[config.mk]
export PLATFORM = ihp-sg13g2
export DESIGN_NAME = fg_prog_sequencer
export DESIGN_NICKNAME = d
export VERILOG_FILES = /design/src/rtl/fg_prog_pkg.sv /design/src/rtl/fg_pulse_timer.sv /design/src/rtl/fg_prog_sequencer.sv
export SDC_FILE = /design/constraint.sdc
export NUM_CORES = 1
export LEC_CHECK = 0
export BUFFER_PORTS_ARGS = -buffer_cell sg13g2_buf_2
export CAP_MARGIN = 0
export CORE_UTILIZATION = 45
export CTS_CLUSTER_DIAMETER = 150
export DETAILED_ROUTE_END_ITERATION = 7
export PLACE_DENSITY_LB_ADDON = 0.25
export SETUP_SLACK_MARGIN = 0.4
export SYNTH_ARGS = -nofsm -noshare
export SYNTH_HDL_FRONTEND = slang
export SYNTH_HIERARCHICAL = 1
export SYNTH_SLANG_ARGS = --single-unit
[constraint.sdc]
create_clock -name clk -period 3.39 [get_ports clk]
set_input_delay 0.678 -clock clk [delete_from_list [all_inputs] [get_ports clk]]
set_output_delay 0.678 -clock clk [all_outputs]
set_load 0.02 [all_outputs]
[src/rtl/fg_prog_pkg.sv]
// Shared opcode/state encodings and default widths for the floating-gate programming sequencer.
// No logic; FG_PROG_READBACK_EN only decides whether ST_MEASURE is ever reached.
package fg_prog_pkg;
  localparam int ROW_AW_DEF     = 2;
  localparam int COL_AW_DEF     = 3;
  localparam int CNT_W_DEF      = 16;
  localparam int NPULSE_W_DEF   = 8;
  localparam int SETTLE_CYC_DEF = 32;

  typedef enum logic [1:0] {
    OP_INJECT = 2'd0,
    OP_TUNNEL = 2'd1,
    OP_READ   = 2'd2,
    OP_RSVD   = 2'd3
  } op_e;

  typedef enum logic [2:0] {
    ST_IDLE,
    ST_SETUP,
    ST_PULSE,
    ST_GAP,
    ST_HOLD,
    ST_MEASURE,
    ST_DONE
  } state_e;
endpackage

[src/rtl/fg_pulse_timer.sv]
// Load/count-down timer shared by settle, pulse and gap phases; zero is registered-state decode.
// A load of N makes zero rise N cycles later, so a phase loaded with N-1 lasts N cycles.
module fg_pulse_timer #(
  parameter int CNT_W = 16
) (
  input  logic             clk,
  input  logic             rst_n,
  input  logic             load,
  input  logic [CNT_W-1:0] load_val,
  output logic             zero
);
  logic [CNT_W-1:0] cnt;

  always_ff @(posedge clk or negedge rst_n) begin
    if (!rst_n) begin
      cnt <= '0;
    end else if (load) begin
      cnt <= load_val;
    end else if (cnt != '0) begin
      cnt <= cnt - CNT_W'(1);
    end
  end

  assign zero = (cnt == '0);
endmodule

[src/rtl/fg_prog_sequencer.sv]
// Floating-gate program sequencer for one VMM-WTA island; one command in flight, cmd_ready only in IDLE.
// Done lands 2*SETTLE_CYC+2 cycles after a 1x1-cycle inject; FG_PROG_READBACK_EN adds a MEASURE handshake.
module fg_prog_sequencer
  import fg_prog_pkg::*;
#(
  parameter int ROW_AW     = ROW_AW_DEF,
  parameter int COL_AW     = COL_AW_DEF,
  parameter int CNT_W      = CNT_W_DEF,
  parameter int NPULSE_W   = NPULSE_W_DEF,
  parameter int SETTLE_CYC = SETTLE_CYC_DEF
) (
  input  logic                     clk,
  input  logic                     rst_n,
  input  logic                     cmd_valid,
  output logic                     cmd_ready,
  input  logic [1:0]               cmd_op,
  input  logic [ROW_AW-1:0]        cmd_row,
  input  logic [COL_AW-1:0]        cmd_col,
  input  logic [NPULSE_W-1:0]      cmd_npulse,
  input  logic [CNT_W-1:0]         cmd_pw,
  input  logic [CNT_W-1:0]         cmd_gap,
  input  logic                     abort,
  output logic [ROW_AW-1:0]        row_addr,
  output logic [COL_AW-1:0]        col_addr,
  output logic [(1<<ROW_AW)-1:0]   drain_sel,
  output logic                     prog_mode,
  output logic                     inj_en,
  output logic                     tun_en,
  output logic                     busy,
  output logic                     done,
  output logic                     err
`ifdef FG_PROG_READBACK_EN
  ,
  output logic                     meas_req,
  input  logic                     meas_ack,
  input  logic [15:0]              meas_data,
  output logic [15:0]              rd_data,
  output logic                     rd_valid
`endif
);
  localparam int DRAIN_W = 1 << ROW_AW;
  localparam logic [CNT_W-1:0] SETTLE_M1 = CNT_W'(SETTLE_CYC - 1);

  state_e               state, state_n, hold_exit;
  op_e                  op_q, op_in;
  logic [CNT_W-1:0]     pw_q, gap_q, pw_m1, gap_m1, load_val;
  logic [NPULSE_W-1:0]  pulses_left;
  logic                 err_q, kill, accept, load, zero;

  assign op_in  = op_e'(cmd_op);
  assign accept = cmd_valid && cmd_ready;
  // A latched abort (taken together with the accept) still forces the safe exit.
  assign kill   = abort || err_q;
  assign pw_m1  = (pw_q == '0) ? '0 : pw_q - CNT_W'(1);
  assign gap_m1 = (gap_q == '0) ? '0 : gap_q - CNT_W'(1);

  always_comb begin
    hold_exit = ST_DONE;
`ifdef FG_PROG_READBACK_EN
    if (!err_q && !abort && op_q != OP_TUNNEL) hold_exit = ST_MEASURE;
`endif
  end

  always_comb begin
    state_n = state;
    case (state)
      ST_IDLE:  if (cmd_valid) state_n = (op_in == OP_RSVD) ? ST_DONE : ST_SETUP;
      ST_SETUP: begin
        if (kill)      state_n = ST_HOLD;
        else if (zero) state_n = (op_q == OP_READ) ? ST_HOLD : ST_PULSE;
      end
      ST_PULSE: begin
        if (kill)      state_n = ST_HOLD;
        else if (zero) state_n = (pulses_left <= NPULSE_W'(1)) ? ST_HOLD : ST_GAP;
      end
      ST_GAP: begin
        if (kill)      state_n = ST_HOLD;
        else if (zero) state_n = ST_PULSE;
      end
      ST_HOLD:  if (zero) state_n = hold_exit;
`ifdef FG_PROG_READBACK_EN
      ST_MEASURE: if (abort || meas_ack) state_n = ST_DONE;
`endif
      ST_DONE:  state_n = ST_IDLE;
      default:  state_n = ST_IDLE;
    endcase
  end

  always_comb begin
    load     = (state_n != state);
    load_val = '0;
    case (state_n)
      ST_SETUP, ST_HOLD: load_val = SETTLE_M1;
      ST_PULSE:          load_val = pw_m1;
      ST_GAP:            load_val = gap_m1;
      default:           load_val = '0;
    endcase
  end

  fg_pulse_timer #(.CNT_W(CNT_W)) u_timer (
    .clk      (clk),
    .rst_n    (rst_n),
    .load     (load),
    .load_val (load_val),
    .zero     (zero)
  );

  always_ff @(posedge clk or negedge rst_n) begin
    if (!rst_n) begin
      state       <= ST_IDLE;
      op_q        <= OP_INJECT;
      err_q       <= 1'b0;
      row_addr    <= '0;
      col_addr    <= '0;
      pw_q        <= '0;
      gap_q       <= '0;
      pulses_left <= '0;
    end else begin
      state <= state_n;
      if (accept) begin
        op_q  <= op_in;
        err_q <= (op_in == OP_RSVD) || abort;
        // Reserved ops leave the decoders untouched.
        if (op_in != OP_RSVD) begin
          row_addr    <= cmd_row;
          col_addr    <= cmd_col;
          pw_q        <= cmd_pw;
          gap_q       <= cmd_gap;
          pulses_left <= (cmd_npulse == '0) ? NPULSE_W'(1) : cmd_npulse;
        end
      end else if (abort && prog_mode) begin
        err_q <= 1'b1;
      end
      if (state == ST_PULSE && state_n == ST_GAP) pulses_left <= pulses_left - NPULSE_W'(1);
    end
  end

`ifdef FG_PROG_READBACK_EN
  always_ff @(posedge clk or negedge rst_n) begin
    if (!rst_n) begin
      rd_data  <= '0;
      rd_valid <= 1'b0;
    end else begin
      rd_valid <= (state == ST_MEASURE) && meas_ack && !abort;
      if ((state == ST_MEASURE) && meas_ack && !abort) rd_data <= meas_data;
    end
  end

  assign meas_req = (state == ST_MEASURE);
`endif

  assign cmd_ready = (state == ST_IDLE);
  assign busy      = (state != ST_IDLE);
  assign done      = (state == ST_DONE);
  assign err       = (state == ST_DONE) && err_q;
  assign prog_mode = (state == ST_SETUP) || (state == ST_PULSE) || (state == ST_GAP) ||
                     (state == ST_HOLD)  || (state == ST_MEASURE);
  assign drain_sel = (prog_mode && op_q != OP_TUNNEL) ? (DRAIN_W'(1) << row_addr) : '0;
  assign inj_en    = (state == ST_PULSE) && (op_q == OP_INJECT);
  assign tun_en    = (state == ST_PULSE) && (op_q == OP_TUNNEL);
endmodule

[Word level (Yosys, flattened, before mapping)]
Index checks and enable logic that the tools add are counted.
Cells by class
  $lt $le $gt $ge: 1
  equality and inequality tests: 16
  reduce and logical (&&, ||, !) cells: 28
  $add $sub $neg: 4
  muxes and demuxes: 24
  shift operators: 1
Operators by type and width (count)
  2-to-1 mux 16 bit: 4
  zero test 16 bit: 3
  one-hot mux 16 bit (3 select lines): 1
  subtractor 16 x 1 -> 16 bit (second input constant): 3
  2-to-1 mux 3 bit: 11
  2-to-1 mux 8 bit: 4
  nonzero test 16 bit: 1
  one-hot mux 3 bit (5 select lines): 1
  equality test 3 x 2 -> 1 bit (second input constant): 4
  equality test 3 bit (second input constant): 4
  less-or-equal comparator 8 x 1 -> 1 bit (second input constant): 1
  zero test 8 bit: 1
  nonzero test 2 bit: 4
  subtractor 8 x 1 -> 8 bit (second input constant): 1
  logical AND 1 bit: 7
  equality test 3 x 1 -> 1 bit (second input constant): 2
  logical OR 1 bit: 6
  equality test 2 bit (second input constant): 2
  2-to-1 mux 4 bit: 1
  AND reduction 2 bit: 2
  << shifter 1 x 2 -> 4 bit (first input constant): 1
  zero test 3 bit: 1
  inequality test 3 bit: 1
  nonzero test 3 bit: 1
  other kinds (6): 7
Storage, ports and cells
  bits in registers: 67

[Logic depth before layout (Yosys ltp)]
Gate-level depths: netlist of the first run.
  depth after elaboration: 9
  gate-level depth with buffers: 14
  depth with buffers taken out: 12

[Cells and area by module]
The synthesis of the first run kept the hierarchy.
Modules (own cells, without submodules)
  fg_prog_sequencer: instances 1, area each 5424.8 µm², cells an instance 324
  fg_pulse_timer: instances 1, area each 1638.4 µm², cells an instance 107

[Worst setup path before layout of the first run]
OpenSTA, ideal clock, no wires.
  kind: reg2reg
  from: reg u_timer.cnt[0]
  to: reg u_timer.cnt[6]
  path slack: 1039 ps
  clock period less this slack: 2351 ps
  buffers on the path: 2
  stages on the path, launching flop included: 14
  arrival time: 2212 ps
  cell sequence: dfrbpq_1 > nor4_2 > nand3_1 > nor2_1 > nand2b_1 > or3_1 > a221oi_1 > nand3_1 > or3_1 > buf_4 > buf_16 > o21ai_1 > inv_1 > a221oi_1
Between the ends
  longest elaborated chain between the ends: 8
  elaborated cells between the ends (all ways): 21
  those cells by class: 1 x add/sub; 5 x eq/ne; 11 x mux; 4 x reduce/logical
RTL lines
  from (decl): line fg_pulse_timer.sv:12  | logic [CNT_W-1:0] cnt;
  from (signal assigned): line fg_pulse_timer.sv:18  | cnt <= load_val;
  from (signal assigned): line fg_pulse_timer.sv:20  | cnt <= cnt - CNT_W'(1);
  zero test 16 bit (*): line fg_pulse_timer.sv:24  | assign zero = (cnt == '0);
  named net zero: line fg_prog_sequencer.sv:48  | logic err_q, kill, accept, load, zero;
  2-to-1 mux 3 bit, on equally long branches: line fg_prog_sequencer.sv:78, fg_prog_sequencer.sv:70, fg_prog_sequencer.sv:74
  2-to-1 mux 3 bit, on equally long branches: line fg_prog_sequencer.sv:77, fg_prog_sequencer.sv:69, fg_prog_sequencer.sv:73
  one-hot mux 3 bit (5 select lines) (*): line fg_prog_sequencer.sv:66  | case (state)
  equality test 3 x 1 -> 1 bit / equality test 3 bit (equally long branches): line fg_prog_sequencer.sv:92  | case (state_n)
  OR reduction 2 bit: line fg_prog_sequencer.sv:92
  one-hot mux 16 bit (3 select lines) (*): line fg_prog_sequencer.sv:92
  named net load_val[6]: line fg_prog_sequencer.sv:46  | logic [CNT_W-1:0] pw_q, gap_q, pw_m1, gap_m1, load_val;
  2-to-1 mux 16 bit (*): line fg_pulse_timer.sv:17  | end else if (load) begin
Mark *: on every way through the listed nets, which the timed path passes. The rest lies on a longest branch. The select of a mux whose other input is x is not followed.
A chain may end at the register's enable or synchronous reset.

[Worst setup path after layout of the first run]
  from: reg u_timer.cnt[11]
  to: reg u_timer.cnt[11]
The elaborated chain is that of the path after synthesis.

==> results of run 1 <==
-- timing repair --
| action | 4_1_cts | 5_1_grt |
|---|---|---|
| gates resized for setup | 0 | 0 |
| endpoints found under the setup margin | 0 | 8 |
| hold buffers | 0 | 0 |
| setup buffers | 0 | 2 |
-- layout make-up --
| class | count | area share, % |
|---|---|---|
| multi-input cells | 321 | 42.4 |
| flip-flops and latches | 67 | 40.1 |
| repair buffers | 97 | 10.2 |
| clock buffers | 17 | 4.79 |
| inverters | 26 | 1.73 |
| clock inverters | 13 | 0.864 |
-- power by group --
| part | internal [uW] | switching [uW] |
|---|---|---|
| Sequential | 1600 | 252 |
| Combinational | 488 | 486 |
| Clock | 367 | 232 |
| Total | 2450 | 969 |
-- worst max-delay path: cells and delay by family (launching register included) --
kind	cells	cell delay [ns]
AOI/OAI and AO/OA	3	0.58
buffers and inverters	3	0.34
DFF	1	0.21
and+or+nand+nor	7	1.37
-- placed cells by master, fill, tap and decap left out, types with 2 or more instances in the layout --
cell and n:
a21o_1 2, a21oi_1 19, a221oi_1 6, a22oi_1 8, and2_1 9, and3_1 3
and4_1 3, buf_1 30, buf_2 66, buf_4 2, buf_8 16, dfrbpq_1 67
inv_1 39, mux2_1 37, nand2_1 32, nand2b_1 18, nand3_1 9, nand3b_1 2
nand4_1 2, nor2_1 23, nor2b_1 9, nor3_1 23, nor4_1 21, nor4_2 3
o21ai_1 59, or2_1 3, or3_1 5, or4_1 3, xnor2_1 11, xor2_1 9
-- stage by stage --
stage / hold WS [ns] / worst slack, ns / instances / area, um2
2_1_floorplan: 0.268 / 1.04 / 431 / 7060
3_3_place_gp: 0.288 / 0.838 / 509 / 7700
3_5_place_dp: 0.297 / 0.650 / 509 / 7700
4_1_cts: 0.307 / 0.618 / 539 / 8160
5_1_grt: 0.314 / 0.460 / 541 / 8190
6_report: 0.308 / 0.734 / 541 / 8190
-- cell families after synthesis --
kind of cell,count (synthesis)
buffers and inverters,43
AND/OR/NAND/NOR,170
XOR/XNOR,20
AO/OA/AOI/OAI,94
flip-flops,67
multiplexers,37
-- state kept, by name, summed over array words and instances, names as in the netlist --
register and flops:
gap_q 16, pw_q 16, pulses_left 8, row_addr 2
op_q 2, col_addr 3, err_q 1, state 3
u_timer/cnt 16
-- per-layer routing --
layer   wire [um]  vias to the layer above
Metal5          0                        -
Metal4        483                        0
Metal3       6030                       78
Metal2       6750                     1532
Metal1          -                     1794
-- worst max path at each step --
stage | cells after the start | start | end | slack, ns
detailed placement | 12 | u_timer/cnt[11]$_DFFE_PN0P_ | u_timer/cnt[6]$_DFFE_PN0P_ | 0.65
finish | 13 | u_timer/cnt[11]$_DFFE_PN0P_ | u_timer/cnt[11]$_DFFE_PN0P_ | 0.73
global placement | 12 | u_timer/cnt[11]$_DFFE_PN0P_ | u_timer/cnt[11]$_DFFE_PN0P_ | 0.84
floorplan | 13 | u_timer/cnt[0]$_DFFE_PN0P_ | u_timer/cnt[6]$_DFFE_PN0P_ | 1.04
global route | 13 | u_timer/cnt[11]$_DFFE_PN0P_ | u_timer/cnt[11]$_DFFE_PN0P_ | 0.46
CTS | 12 | u_timer/cnt[11]$_DFFE_PN0P_ | u_timer/cnt[11]$_DFFE_PN0P_ | 0.62
==> metrics.txt, run 1 <==
Slew headroom=80.1%; worst reg2reg endpoint=u_timer/cnt[11]$_DFFE_PN0P_; Metal2 GRT Util=17.9%; RSZ-0062 raised after global routing=no; share of cells above drive strength 1=16.5%; CP Launch Type=register; mux share of post-synthesis cell area=9.50%; cts bufs inserted=17; hold endpoint=pulses_left[7]$_DFFE_PN0P_; pwr/cell area=418 nW/um2; Compound-Gate Fraction of Synth Area=12.8%; Yosys warning total=4; total global-route track usage=7.22%; full die area=25700 um2; Crit. End Element=register; initial drt markers=164; Fin. Hold Viols=0; Post-Syn Instances=431; hold path start=pulses_left[7]$_DFFE_PN0P_; Setup Skew=0.0109 ns; clock slew at reported path FFs=0.03 ns; fmax=377 MHz; simple-gate share of the synthesized area=22.7%; required time of the critical path=3.57 ns; Worst-Skew Late Latency=0.34 ns; Initial Util=46.8%; Final Max Slew Viols=0; fin crit share=78.3%; clk root buf=buf_4; sequential element share of the synthesized area=46.5%; ranking of synthesized cells by area=dfrbpq_1 46%, mux2_1 9.5%, o21ai_1 7.6%; #FFs+latches synth=67; H-tree depth=4; DRT Pass-1 Iters=4; register-to-register setup slack=0.73 ns; dpl hpwl=10300 um; total gr overflow=0; wire length of the first global-routing pass=21500 um; WHS Path Cells=2; Slew @ Worst Pin=0.499 ns; max incr delay on CP=0.29 ns; count of cell types in the netlist=32; crit-path max FO=8; maximum root-to-sink buffer count=2; clk sink count=67; TAP cells=0; CTS tree=done; # fillers=855; Vias=3404; ANT cells=0; io pins=67; final setup vio count=0; Metal4 Resource Use GR=0.0705%; Final Util=54.2%; Post-synth top flop=dfrbpq_1; largest family of logic cells by synthesized area=simple AND/OR/NAND/NOR gates; final RePlAce weighted congestion=0.507; worst min-delay path category=reg2reg; Multi-input gate area=3470 um2; Cell Area, Synth=7060 um2; worst flop-to-flop path startpoint=u_timer/cnt[11]$_DFFE_PN0P_; initial antenna violation count=0; Die X=160 um; Fin Setup TNS=0 ns; die extent in y=160 um; vias in the first global route=3554; worst vdd ir=0.00538 V; critical path arrival=2.84 ns; max cap viols=0; drt wl/cell=24.5 um; Post-synth top cells=67 x dfrbpq_1, 59 x o21ai_1, 37 x mux2_1; Final min period=2.66 ns; register area=3280 um2; failing checks=max-fanout violations; Critical Path Slowest Stage Cell=a221oi_1; status=finished with violations; leading area contributor after synthesis=dfrbpq_1; CP cell instances=nor4_1, nand2_1, nor2_1, nand2b_1, or3_1, a221oi_1, nand3_1, buf_4, or3_1, buf_1, o21ai_1, inv_1, a221oi_1; Post-Syn Nets=482; NumNets Final=581; max-fanout violation count=1; DRC=0; critical setup path kind=reg2reg; Area growth syn-to-layout=15.9%; IO buf count=66; synthesized area per cell=16.4 um2; GR Layer Usage Metal3=11.6%; number of nets still failing antenna checks after routing=0; Design Power=3420 uW; xor and xnor fraction of the mapped netlist area=4.11%; DRT Wirelength=13300 um; top-count cell post-synth=dfrbpq_1; top-area cell type share of the netlist area=46.5%; standard-cell rows=32; P_leak=0.476 uW; largest net degree at the start of global routing=17; GRT Max-Usage Layer=Metal2; core area=15100 um2; R2R depth=13; vias per inst=6.29
Power figures use the tool's default switching activity.
==> run 2, diff against run 1 <==
==> constraint.sdc (replaced) <==
create_clock -name clk -period 2.34 [get_ports clk]
set_input_delay 0.468 -clock clk [delete_from_list [all_inputs] [get_ports clk]]
set_output_delay 0.468 -clock clk [all_outputs]
set_load 0.02 [all_outputs]
==> metrics.txt, run 2 (synthesis results as in run 1) <==
DRT Wirelength=14000 um; fin crit share=83.0%; Final Max Slew Viols=0; worst min-delay path category=in2reg; top flop regs=gap_q (16), pw_q (16), u_timer/cnt (16); worst vdd ir=0.00771 V; register-to-register setup slack=0.40 ns; hold path start=cmd_row[1]; max-fanout violation count=1; crit-path max FO=8; Fin Setup TNS=0 ns; Final min period=1.94 ns; Worst-Skew Late Latency=0.34 ns; final setup vio count=0; largest net degree at the start of global routing=17; standard-cell rows=32; Crit. End Element=register; max cap viols=0; IO buf count=66; Vias=3554; post-route cell area=8470 um2; CTS Hold Bufs=0; DRC=0; fmax=515 MHz; Crit. Startpoint=u_timer/cnt[3]$_DFFE_PN0P_; P_leak=0.458 uW; vias in the first global route=3686; ANT cells=0; drt wl/cell=24.6 um; Inst Count DP=520; clk sink count=67; NumNets Final=608; die extent in y=160 um; critical path arrival=2.13 ns; critical setup path kind=reg2reg; io pins=67; full die area=25700 um2; worst flop-to-flop path startpoint=u_timer/cnt[3]$_DFFE_PN0P_; Setup Skew=0.00709 ns; Initial Util=46.8%; most frequent cells in the layout=71 x buf_2, 63 x dfrbpq_1, 59 x o21ai_1; Die X=160 um; maximum root-to-sink buffer count=2; Fin. Hold Viols=0; initial antenna violation count=0; most common cell after layout, fill and taps aside=buf_2; final RePlAce weighted congestion=0.506; clk root buf=buf_4; Slew headroom=82.9%; number of nets still failing antenna checks after routing=0; status=finished with violations; routed wl Metal3=6080 um; core area=15100 um2; H-tree depth=4; vias per inst=6.26; cts bufs inserted=17; RSZ-0062 raised after global routing=yes; required time of the critical path=2.53 ns; final cell count without fillers=568; DRT Pass-1 Iters=4; clock slew at reported path FFs=0.04 ns; share of cells above drive strength 1=19.2%; Area growth syn-to-layout=19.9%; Slew @ Worst Pin=0.429 ns; routed wl Metal4=273 um; placed cell areas=7790 um2; failing checks=max-fanout violations; dpl hpwl=10800 um; pwr/cell area=597 nW/um2; total global-route track usage=7.48%; Metal2 wire length=7590 um; wire length of the first global-routing pass=22100 um; initial drt markers=287; TAP cells=0; CTS tree=done; CP Launch Type=register; max layer used=Metal5; total gr overflow=0
[run 2: metal layers]
metal | up-vias | GRT usage, %
Metal1 | 1856 | -
Metal2 | 1638 | 19.1
Metal3 | 58 | 11.6
Metal4 | 2 | 0.0705
Metal5 | - | 0
[run 2: path summary, 6_finish.rpt]
kind | to | cells past startpoint
worst max-delay path | u_timer/cnt[10]$_DFFE_PN0P_ | 12
worst min-delay path | row_addr[1]$_DFFE_PN0P_ | 3
worst max register to register | u_timer/cnt[10]$_DFFE_PN0P_ | 12
worst min register to register | pulses_left[7]$_DFFE_PN0P_ | 2
max in group asynchronous | pw_q[1]$_DFFE_PN0P_ | 4
min in group asynchronous | pulses_left[2]$_DFFE_PN0P_ | 1
[run 2: final cells by class]
| type | count | area [um2] |
|---|---|---|
| Fill cell | 848 | 6620 |
| Multi-Input combinational cell | 321 | 3520 |
| Sequential cell | 67 | 3290 |
| Timing Repair Buffer | 124 | 1060 |
| Clock buffer | 17 | 392 |
| Inverter | 26 | 143 |
| Clock inverter | 13 | 70.8 |
[run 2: repair_timing]
| item | CTS | global route |
|---|---|---|
| setup buffers | 5 | 13 |
| resized for setup | 9 | 10 |
| endpoints found under the setup margin | 16 | 18 |
| pin swaps | 6 | 11 |
[run 2: report_power, final]
group | switching [uW] | internal, uW
clock network | 336 | 531
logic | 738 | 748
registers | 385 | 2320
[run 2: worst max-delay path: stages (launching register included)]
cell and delay [ns]:
dfrbpq_2 0.20, nor4_2 0.15, nand3_1 0.16, nor2_2 0.13, nand2b_1 0.09, or3_1 0.16
a221oi_1 0.16, nand3_1 0.16, or3_1 0.20, buf_8 0.10, o21ai_1 0.11, nor2_1 0.05
nor4_1 0.12
[run 2: metrics by stage]
stage	util [%]	total power, uW	setup slack [ns]	hold slack (ns)
detailed placement	51.6	4110	0.163	0.282
finish	56.1	5060	0.397	0.297
CTS	55.2	5010	0.409	0.276
global placement	51.6	4070	0.240	0.287
global route	56.1	5340	0.213	0.268
floorplan	-	3670	0.111	0.268
==> run 3, diff against run 2 <==
==> constraint.sdc (replaced) <==
create_clock -name clk -period 1.9 [get_ports clk]
set_input_delay 0.38 -clock clk [delete_from_list [all_inputs] [get_ports clk]]
set_output_delay 0.38 -clock clk [all_outputs]
set_load 0.02 [all_outputs]
==> metrics.txt, run 3 (synthesis results as in run 1) <==
status=finished with violations; failing checks=max-fanout violations, negative setup slack; standard-cell rows=32; initial antenna violation count=0; Inst Count DP=542; initial drt markers=265; dpl hpwl=11000 um; Metal2 GRT Util=20.4%; Slew headroom=84.3%; total gr overflow=0; fin crit share=109%; io pins=67; final cell count without fillers=633; fmax=484 MHz; crit-path leading delay family=buffers and inverters; crit path setup slack, layout=-0.165 ns; H-tree depth=4; Fin Setup TNS=-2.04 ns; worst vdd ir=0.0171 V; routed wl Metal3=6600 um; final setup vio count=15; DRT Pass-1 Iters=4; max cap viols=0; RSZ-0062 raised after global routing=yes; vias per inst=6.17; Crit. Startpoint=u_timer/cnt[2]$_DFFE_PN0P_; drt wl/cell=24.7 um; hold path start=cmd_pw[15]; Vias=3903; Design Power=6600 uW; most frequent cells in the layout=89 x buf_2, 85 x buf_1, 62 x dfrbpq_1; CTS Hold Bufs=0; CP cell instances=nor4_2, nand3_1, buf_1, buf_1, buf_1, buf_1, buf_1, buf_1, buf_1, buf_1, buf_1, buf_1, buf_1, buf_1, buf_1, buf_1, buf_1, buf_2, o21ai_1, buf_2, o21ai_1; number of nets still failing antenna checks after routing=0; most used cell, CP=buf_1; share of cells above drive strength 1=26.7%; CTS tree=done; CP Launch Type=register; Metal2 wire length=8090 um; Final min period=2.06 ns; critical path arrival=2.27 ns; maximum root-to-sink buffer count=2; clk sink count=67; NumNets Final=673; TAP cells=0; GRT Max-Usage Layer=Metal2; DP Worst Slack=-0.0995 ns; final RePlAce weighted congestion=0.514; worst flop-to-flop path startpoint=u_timer/cnt[2]$_DFFE_PN0P_; largest net degree at the start of global routing=17; worst min-delay path category=in2reg; total global-route track usage=8.15%; P_leak=0.420 uW; wire length of the first global-routing pass=24200 um; IO buf count=66; WP buf/inv=17; clock slew at reported path FFs=0.03 ns; Fin. Hold Viols=0; max incr delay on CP=0.19 ns; Setup Skew=0.00330 ns; top flop regs=gap_q (16), pw_q (16), u_timer/cnt (16); Crit. End Element=register; most common cell after layout, fill and taps aside=buf_2; DRT Wirelength=15600 um; DRC=0; max-fanout violation count=1; pwr/cell area=706 nW/um2; core area=15100 um2; clk root buf=buf_4; Die X=160 um; Metal4 Resource Use GR=0.388%; vias in the first global route=3957; Slew @ Worst Pin=0.393 ns; required time of the critical path=2.11 ns; crit-path max FO=5; cts bufs inserted=17; die extent in y=160 um; routed wl Metal4=931 um; Fin Hold WS=0.206 ns; Critical Path Slowest Stage Cell=dfrbpq_2; GR Layer Usage Metal3=12.8%; Initial Util=46.8%; ANT cells=0; Area growth syn-to-layout=32.4%; full die area=25700 um2; Worst-Skew Late Latency=0.33 ns; Final Max Slew Viols=0; critical setup path kind=reg2reg
run 3: final timing paths:
path | slack [ns] | endpoint | depth (start not counted)
hold reg to reg | 0.30 | pulses_left[7]$_DFFE_PN0P_ | 2
max in group asynchronous | 1.15 | u_timer/cnt[1]$_DFFE_PN0P_ | 3
hold / removal | 0.21 | pw_q[15]$_DFFE_PN0P_ | 3
min in group asynchronous | 0.22 | gap_q[8]$_DFFE_PN0P_ | 1
setup reg to reg | -0.16 | u_timer/cnt[0]$_DFFE_PN0P_ | 21
setup / recovery | -0.16 | u_timer/cnt[0]$_DFFE_PN0P_ | 21
run 3: final cells by class:
class / count / area (um2)
clock buffer: 17 / 392
clock inverter: 13 / 70.8
fill: 780 / 5750
inverter: 26 / 156
multi-input combinational: 321 / 3710
sequential: 67 / 3290
timing repair buffer: 189 / 1730
run 3: stage by stage:
step           instance area, um2  utilization (%)
2_1_floorplan                7140                -
3_3_place_gp                 8020             53.1
3_5_place_dp                 8020             53.1
4_1_cts                      9060             60.0
5_1_grt                      9350             61.9
6_report                     9350             61.9
run 3: worst min-delay path, cell delays in order:
cell     delay, ns
buf_2         0.06
nand2_1       0.03
o21ai_1       0.03
run 3: what timing repair did:
item,4_1_cts,5_1_grt
pin swaps,24,23
endpoints found under the hold margin,0,0
gates resized for setup,36,42
setup buffers,52,9
setup endpoints to repair,51,59
run 3: power by group:
part | switching, uW | internal [uW]
combinational | 1100 | 1120
sequential | 453 | 2860
clock | 410 | 654
total | 1970 | 4630
run 3: per-layer routing:
| layer | vias to the layer above | share of wire [%] |
|---|---|---|
| Metal5 | - | 0 |
| Metal4 | 0 | 6.0 |
| Metal3 | 163 | 42 |
| Metal1 | 1988 | - |
| Metal2 | 1752 | 52 |
